$ cat src/rtl/disp_pkg.sv
// disp_pkg: shared state encoding, digit count and DIN field layout for the display value writer.
package disp_pkg;
    typedef enum logic [1:0] {IDLE, CONVERT, WRITE, DONE} state_t;
    localparam int DIGITS = 8;
    localparam int ADDR_W = 3;
    localparam int EN_BIT = 5;
    localparam int BCD_MSB = 4;
    localparam int BCD_LSB = 1;
    localparam int DP_BIT = 0;
endpackage

$ cat src/rtl/display_value_writer_if.sv
// display_value_writer_if: request side (start/value/dp) and display-RAM write port of the value writer.
interface display_value_writer_if #(parameter int WIDTH = 26);
    import disp_pkg::*;
    logic start;
    logic [WIDTH-1:0] value;
    logic dp_en;
    logic [ADDR_W-1:0] dp_pos;
    logic busy;
    logic done;
    logic W;
    logic [ADDR_W-1:0] WADD;
    logic [5:0] DIN;
    modport master(output start, value, dp_en, dp_pos, input busy, done, W, WADD, DIN);
    modport slave(input start, value, dp_en, dp_pos, output busy, done, W, WADD, DIN);
endinterface

$ cat src/rtl/bcd_add3_adjust.sv
// bcd_add3_adjust: double-dabble nibble correction, adds 3 to any BCD digit of 5 or more.
module bcd_add3_adjust (
    input  logic [3:0] d,
    output logic [3:0] q
);
    assign q = d >= 4'd5 ? d + 4'd3 : d;
endmodule

$ cat src/rtl/display_value_writer.sv
// display_value_writer: binary-to-BCD by double-dabble, then streams 8 digit words into display RAM.
// Optional leading-zero blanking is enabled by defining DISP_LZ_BLANK_EN.
module display_value_writer
    import disp_pkg::*;
#(
    parameter int WIDTH = 26
) (
    input logic clk,
    input logic rst,
    display_value_writer_if.slave bus
);
    localparam int CW = $clog2(WIDTH + 1);
    state_t state;
    logic [WIDTH-1:0] shreg;
    logic [31:0] bcd;
    logic [31:0] adj;
    logic [31:0] bcd_next;
    logic [CW-1:0] cnt;
    logic dp_en_q;
    logic [ADDR_W-1:0] dp_pos_q;
    for (genvar i = 0; i < DIGITS; i++) begin : g_adj
        bcd_add3_adjust u_adj (.d(bcd[4*i +: 4]), .q(adj[4*i +: 4]));
    end
    assign bcd_next = {adj[30:0], shreg[WIDTH-1]};
    function automatic logic [5:0] digit_word(input logic [31:0] b, input logic [ADDR_W-1:0] i);
        logic [5:0] w;
        w = '0;
        w[EN_BIT] = 1'b1;
        w[BCD_MSB:BCD_LSB] = b[{i, 2'b00} +: 4];
        w[DP_BIT] = dp_en_q && i == dp_pos_q;
`ifdef DISP_LZ_BLANK_EN
        // a zero digit stays visible when it sits between the DP and the units digit
        if (i != '0 && (b >> {i, 2'b00}) == 32'd0 && !(dp_en_q && i <= dp_pos_q)) w = '0;
`endif
        return w;
    endfunction
    always_ff @(posedge clk) begin
        if (rst) begin
            state <= IDLE;
            bus.busy <= 1'b0;
            bus.done <= 1'b0;
            bus.W <= 1'b0;
            bus.WADD <= '0;
            bus.DIN <= '0;
            shreg <= '0;
            bcd <= '0;
            cnt <= '0;
            dp_en_q <= 1'b0;
            dp_pos_q <= '0;
        end else begin
            case (state)
                IDLE: if (bus.start) begin
                    shreg <= bus.value;
                    dp_en_q <= bus.dp_en;
                    dp_pos_q <= bus.dp_pos;
                    bcd <= '0;
                    cnt <= '0;
                    bus.busy <= 1'b1;
                    state <= CONVERT;
                end
                CONVERT: begin
                    bcd <= bcd_next;
                    shreg <= shreg << 1;
                    cnt <= cnt + 1'b1;
                    // the final shift result feeds digit 0 directly so WRITE starts without a gap
                    if (cnt == CW'(WIDTH - 1)) begin
                        state <= WRITE;
                        bus.W <= 1'b1;
                        bus.WADD <= '0;
                        bus.DIN <= digit_word(bcd_next, '0);
                    end
                end
                WRITE: if (bus.WADD == ADDR_W'(DIGITS - 1)) begin
                    bus.W <= 1'b0;
                    bus.done <= 1'b1;
                    state <= DONE;
                end else begin
                    bus.WADD <= bus.WADD + 1'b1;
                    bus.DIN <= digit_word(bcd, bus.WADD + 1'b1);
                end
                default: begin
                    bus.done <= 1'b0;
                    bus.busy <= 1'b0;
                    state <= IDLE;
                end
            endcase
        end
    end
endmodule

$ cat src/flat_wrapper.sv
// flat-port wrapper written by rule: the top's interface ports become plain ports
module display_value_writer_flat import disp_pkg::*;
#(
    parameter int WIDTH = 26
)
  (clk, rst, bus_start, bus_value, bus_dp_en, bus_dp_pos, bus_busy, bus_done, bus_W, bus_WADD, bus_DIN);
  display_value_writer_if #(.WIDTH(WIDTH)) bus_i ();
  input logic clk;
  input logic rst;
  input wire logic [$bits(bus_i.start)-1:0] bus_start;
  input wire logic [$bits(bus_i.value)-1:0] bus_value;
  input wire logic [$bits(bus_i.dp_en)-1:0] bus_dp_en;
  input wire logic [$bits(bus_i.dp_pos)-1:0] bus_dp_pos;
  output wire logic [$bits(bus_i.busy)-1:0] bus_busy;
  output wire logic [$bits(bus_i.done)-1:0] bus_done;
  output wire logic [$bits(bus_i.W)-1:0] bus_W;
  output wire logic [$bits(bus_i.WADD)-1:0] bus_WADD;
  output wire logic [$bits(bus_i.DIN)-1:0] bus_DIN;
  assign bus_i.start = bus_start;
  assign bus_i.value = bus_value;
  assign bus_i.dp_en = bus_dp_en;
  assign bus_i.dp_pos = bus_dp_pos;
  assign bus_busy = bus_i.busy;
  assign bus_done = bus_i.done;
  assign bus_W = bus_i.W;
  assign bus_WADD = bus_i.WADD;
  assign bus_DIN = bus_i.DIN;
  display_value_writer #(.WIDTH(WIDTH)) u_core (.clk(clk), .rst(rst), .bus(bus_i));
endmodule
$ cat config.mk
export PLATFORM = ihp-sg13g2
export DESIGN_NAME = display_value_writer_flat
export DESIGN_NICKNAME = d
export VERILOG_FILES = /design/src/rtl/disp_pkg.sv /design/src/rtl/display_value_writer_if.sv /design/src/rtl/bcd_add3_adjust.sv /design/src/rtl/display_value_writer.sv /design/src/flat_wrapper.sv
export SDC_FILE = /design/constraint.sdc
export NUM_CORES = 1
export LEC_CHECK = 0
export BUFFER_PORTS_ARGS = -buffer_cell sg13g2_buf_2
export CORE_UTILIZATION = 55
export CTS_CLUSTER_DIAMETER = 120
export DETAILED_ROUTE_END_ITERATION = 8
export PLACE_DENSITY = 0.76
export SLEW_MARGIN = 20
export SYNTH_ARGS = -nofsm -noshare
export SYNTH_HDL_FRONTEND = slang
export SYNTH_HIERARCHICAL = 1
export SYNTH_SLANG_ARGS = --single-unit
$ cat constraint.sdc
create_clock -name clk -period 2.7 [get_ports clk]
set_clock_uncertainty 0.1 [all_clocks]
set_input_delay 0.675 -clock clk [delete_from_list [all_inputs] [get_ports clk]]
set_output_delay 0.675 -clock clk [all_outputs]
set_load 0.05 [all_outputs]
After elaboration in Yosys (flattened, before gate mapping)
Cells that the tools add are included.

word-level totals
  output and inout bits = 12
  flip-flop bits (word level) = 81

cells by class
  $lt $le $gt $ge = 8
  reduce and logical (&&, ||, !) cells = 15
  equal/unequal tests = 9
  add/sub/neg operators = 10
  bitwise gates (word level) = 2
  shift-type cells = 1
  mux-type cells = 31

operators with widths
  cell                   number
  $pmux W32 S2           1
  $pmux W26 S2           1
  $ge A4 B3 Y1 const B   8
  $mux W32               1
  $shiftx A32 B6 Y4      1
  $add A4 B2 Y4 const B  7
  $mux W4                7
  $mux W26               1
  $mux W6                2
  $pmux W6 S2            1
  $pmux W5 S2            1
  $mux W3                3
  $reduce_and A3 Y1      3
  $reduce_and A2 Y1      4
  $mux W2                3
  $pmux W1 S2            3
  $pmux W2 S3            1
  $pmux W3 S2            1
  $add A5 B1 Y5 const B  1
  $eq A5 B5 Y1 const B   1
  $mux W5                1
  $mux W1                4
  $ne A2 B1 Y1 const B   2
  $ne A2 B2 Y1 const B   2
  12 further kinds       16

Longest topological paths before layout
  word-level depth = 5
  gate-level depth with buffers = 7

Hierarchy
Netlist, hierarchy kept.

modules (own cells, without submodules)
  module                cells each  area an instance (µm²)  times used
  display_value_writer  412         7274.2                  1
  bcd_add3_adjust       13          143.3                   8

Worst setup path before layout
Ideal clock, no wire load.

  kind = input to register
  from = in bus_start
  to = reg u_core.cnt[1]
  data required time = 2478 ps
  cell stages on the path = 5
  path slack = 1330 ps
  arrival time = 1148 ps
  path buffers = 2
  cells stage by stage = o21ai_1 buf_1 buf_1 a22oi_1 nor2_1

between the ends
  longest elaborated chain between the ends = 2

ends and longest elaborated chain
  element                             line                        RTL
  start, declared                     flat_wrapper.sv:10          input wire logic [$bits(bus_i.start)-1:0] bus_start;
  $ne A2 B2 Y1 (no source line)       --
  $reduce_and A2 Y1 (no source line)  --
  end signal, assigned                display_value_writer.sv:64  cnt <= cnt + 1'b1;
  end, declared                       display_value_writer.sv:18  logic [CW-1:0] cnt;

Every way passes these cells.
A chain may end at the register's enable or synchronous reset.

Worst setup path in the final report
  from = reg u_core.state[0]
  to = reg u_core.shreg[9]

between the ends
  longest elaborated chain between the ends = 3
  elaborated cells between the ends (all ways) = 6

ends and longest elaborated chain
  element                                                                     line                        RTL
  start, declared                                                             display_value_writer.sv:13  state_t state;
  start signal, assigned                                                      display_value_writer.sv:39  state <= IDLE;
  start signal, assigned                                                      display_value_writer.sv:59  state <= CONVERT;
  start signal, assigned                                                      display_value_writer.sv:67  state <= WRITE;
  $eq A2 B1 Y1 / $logic_not A2 Y1 (equally long branches)                     display_value_writer.sv:51  case (state)
  $reduce_bool A2 Y1 (no source line) / $ne A2 B2 Y1 (equally long branches)  --
  $reduce_and A2 Y1 (no source line)                                          --
  end signal, assigned                                                        display_value_writer.sv:53  shreg <= bus.value;
  end signal, assigned                                                        display_value_writer.sv:63  shreg <= shreg << 1;
  end, declared                                                               display_value_writer.sv:14  logic [WIDTH-1:0] shreg;

Parallel ways exist; a longest one is shown, timed or not.

==> results.toml <==
[clocking]
clk_pin_slew_ps = 30
cts-root-buf = "buf_4"
clkSinkCount = 81
clockBufferDepth = 2
postCtsSetupRepairBufs = 0
clk_latency_ps = 330
cts_buffers = 17
cts_hold_buffers = 0
h-tree-depth = 4
ctsResizeCount = 0
cts_tree = "done"

[setup_path]
critPathKind = "flop to flop"
critical_path.most_common_cell = "buf_1"
worstPathArrival_ps = 1830
end_kind = "flop"
path_buf_inv = 3
crit_required_ps = 2810
worstPathCellList = "nor2b_1 > buf_1 > buf_1 > buf_1 > mux2_1 > nor2_1 > nor3_1"
cp-start-kind = "flop"
slowest_delay_ps = 260
cp_max_fo = 8
cpLargestDelayFamily = "buffers and inverters"
slowest_stage = "buf_1"

[timing]
slew_headroom_pct = 88.4
setup_viol = 0
drv_fanout = 1
max_freq_mhz = 582
period_needed_ps = 1720
slew_viol_final = 0
rsz0062_at_grt = "false"
fin_crit_sh_pct = 63.6
tns_ps = 0
worst_slew_pin_slew_ps = 290
hold_violations = 0

[synthesis]
synth_cells = 514
synth_area_sq_um = 8400
yosys_warnings = 12
avgSynthCellArea_sq_um = 16.3

[power_and_ir_drop]
seq_power_share_pct = 63.4
power_w = 0.00268
p_int_w = 0.00222
power_density_nw_per_um2 = 270
combPwrFrac_pct = 7.0
power.switching_w = 0.000454
switching_share_pct = 17.0
peakVddDrop_v = 0.00643
leakage_nw = 353
clockPowerShare_pct = 29.6

[cells_and_area]
multiInputGateArea_sq_um = 4070
nets = 704
seqCellArea_sq_um = 3970
drive_above_1_share_pct = 11.4
syn2layout_area_growth_pct = 18.1
diodes = 0
fillers = 759

[run_status]
violations = "fanout limit"
status = "finished with violations"

[global_routing]
antenna_found_initial = 0
grt_pass1_vias = 4019
grt_first_pass_wirelength_mm = 25.0
overflow = 0
grt_max_degree = 17
globalRouteTotalUtil_pct = 8.31

[min_path]
hold_path_class = "flop to flop"

[place]
dp_hpwl_mm = 11.4
place_congestion = 0.497
portBuffers = 44

[drt]
wl_per_cell_um = 21.9
vias = 3982
ant_nets = 0
drt_iter0_drc = 222
firstDrtPassIters = 5
drc = 0
viasPerCell = 5.82
drt-total-wl_mm = 15.0

[die]
ios = 45
core-area_sq_um = 14900
fp.dieH_um = 159
row_count = 32
die_w_um = 159
num_tap_cells = 0
dieArea_sq_um = 25100
initial_core_util_pct = 56.5

[flow_run]
drv_cap = 0
metal layers:
metal	GRT usage (%)	share of wire, %	wire length, um
Metal2	22.6	55	8250
Metal3	12.0	41	6080
Metal4	0	4.1	615
Metal5	0	0.30	45
area by class of cell:
type	count	share of cell area, %
clock buffers	17	3.95
clock inverters	15	0.823
inverters	18	0.988
flip-flops and latches	81	40.0
tie cells	81	5.93
multi-input cells	383	41.0
repair buffers	89	7.32
cell usage in the layout (no fill, tap or decap), types with 9 or more instances in the layout:
master    instances
a21oi_1          20
o21ai_1          16
buf_1            45
tiehi            81
mux2_1           39
dfrbpq_1         81
nor3_1           26
a21o_1            9
nand2_1          16
a22oi_1          48
nor2_1          116
nand2b_1         13
inv_1            33
nor2b_1          23
buf_2            44
buf_8            16
worst min-delay path, stage by stage (launching register included):
cell	delay [ps]
dfrbpq_1	180
a21oi_1	50
nor2b_1	30
sequential cells by signal, indices dropped and copies added, names as in the netlist:
name             flops
u_core/bcd          32
u_core/shreg        26
u_core/bus.DIN       6
u_core/cnt           5
u_core/bus.WADD      3
u_core/dp_pos_q      3
u_core/state         2
u_core/bus.W         1
u_core/bus.busy      1
u_core/bus.done      1
u_core/dp_en_q       1
stage by stage:
| step | std cells | utilization [%] | setup slack (ps) | cell area (sq um) | hold WS, ps |
|---|---|---|---|---|---|
| after CTS | 684 | 66.7 | 971 | 9920 | 189 |
| after global routing | 684 | 66.7 | 837 | 9920 | 196 |
| final | 684 | 66.7 | 982 | 9920 | 186 |
| after detailed placement | 652 | 63.6 | 964 | 9450 | 178 |
| after floorplan | 594 | - | 1330 | 8980 | 178 |
| after global placement | 652 | 63.6 | 989 | 9450 | 172 |
path summary, 6_finish.rpt:
path	from	end	slack, ps	cells after the start
setup / recovery	u_core/state[0]	u_core/shreg[9]	980	7
hold / removal	u_core/bus.done	u_core/bus.done	190	2
setup reg to reg	u_core/state[0]	u_core/shreg[9]	980	7
hold reg to reg	u_core/bus.done	u_core/bus.done	190	2
power groups by stage:
stage,sequential (W),clock [W],combinational [W]
6_report,0.00170,0.000791,0.000188
5_1_grt,0.00170,0.000865,0.000210
4_1_cts,0.00170,0.000812,0.000185
3_5_place_dp,0.00171,0,0.000183
3_3_place_gp,0.00171,0,0.000178
2_1_floorplan,0.00171,0,0.000128
(Power assumes the default switching activity.)
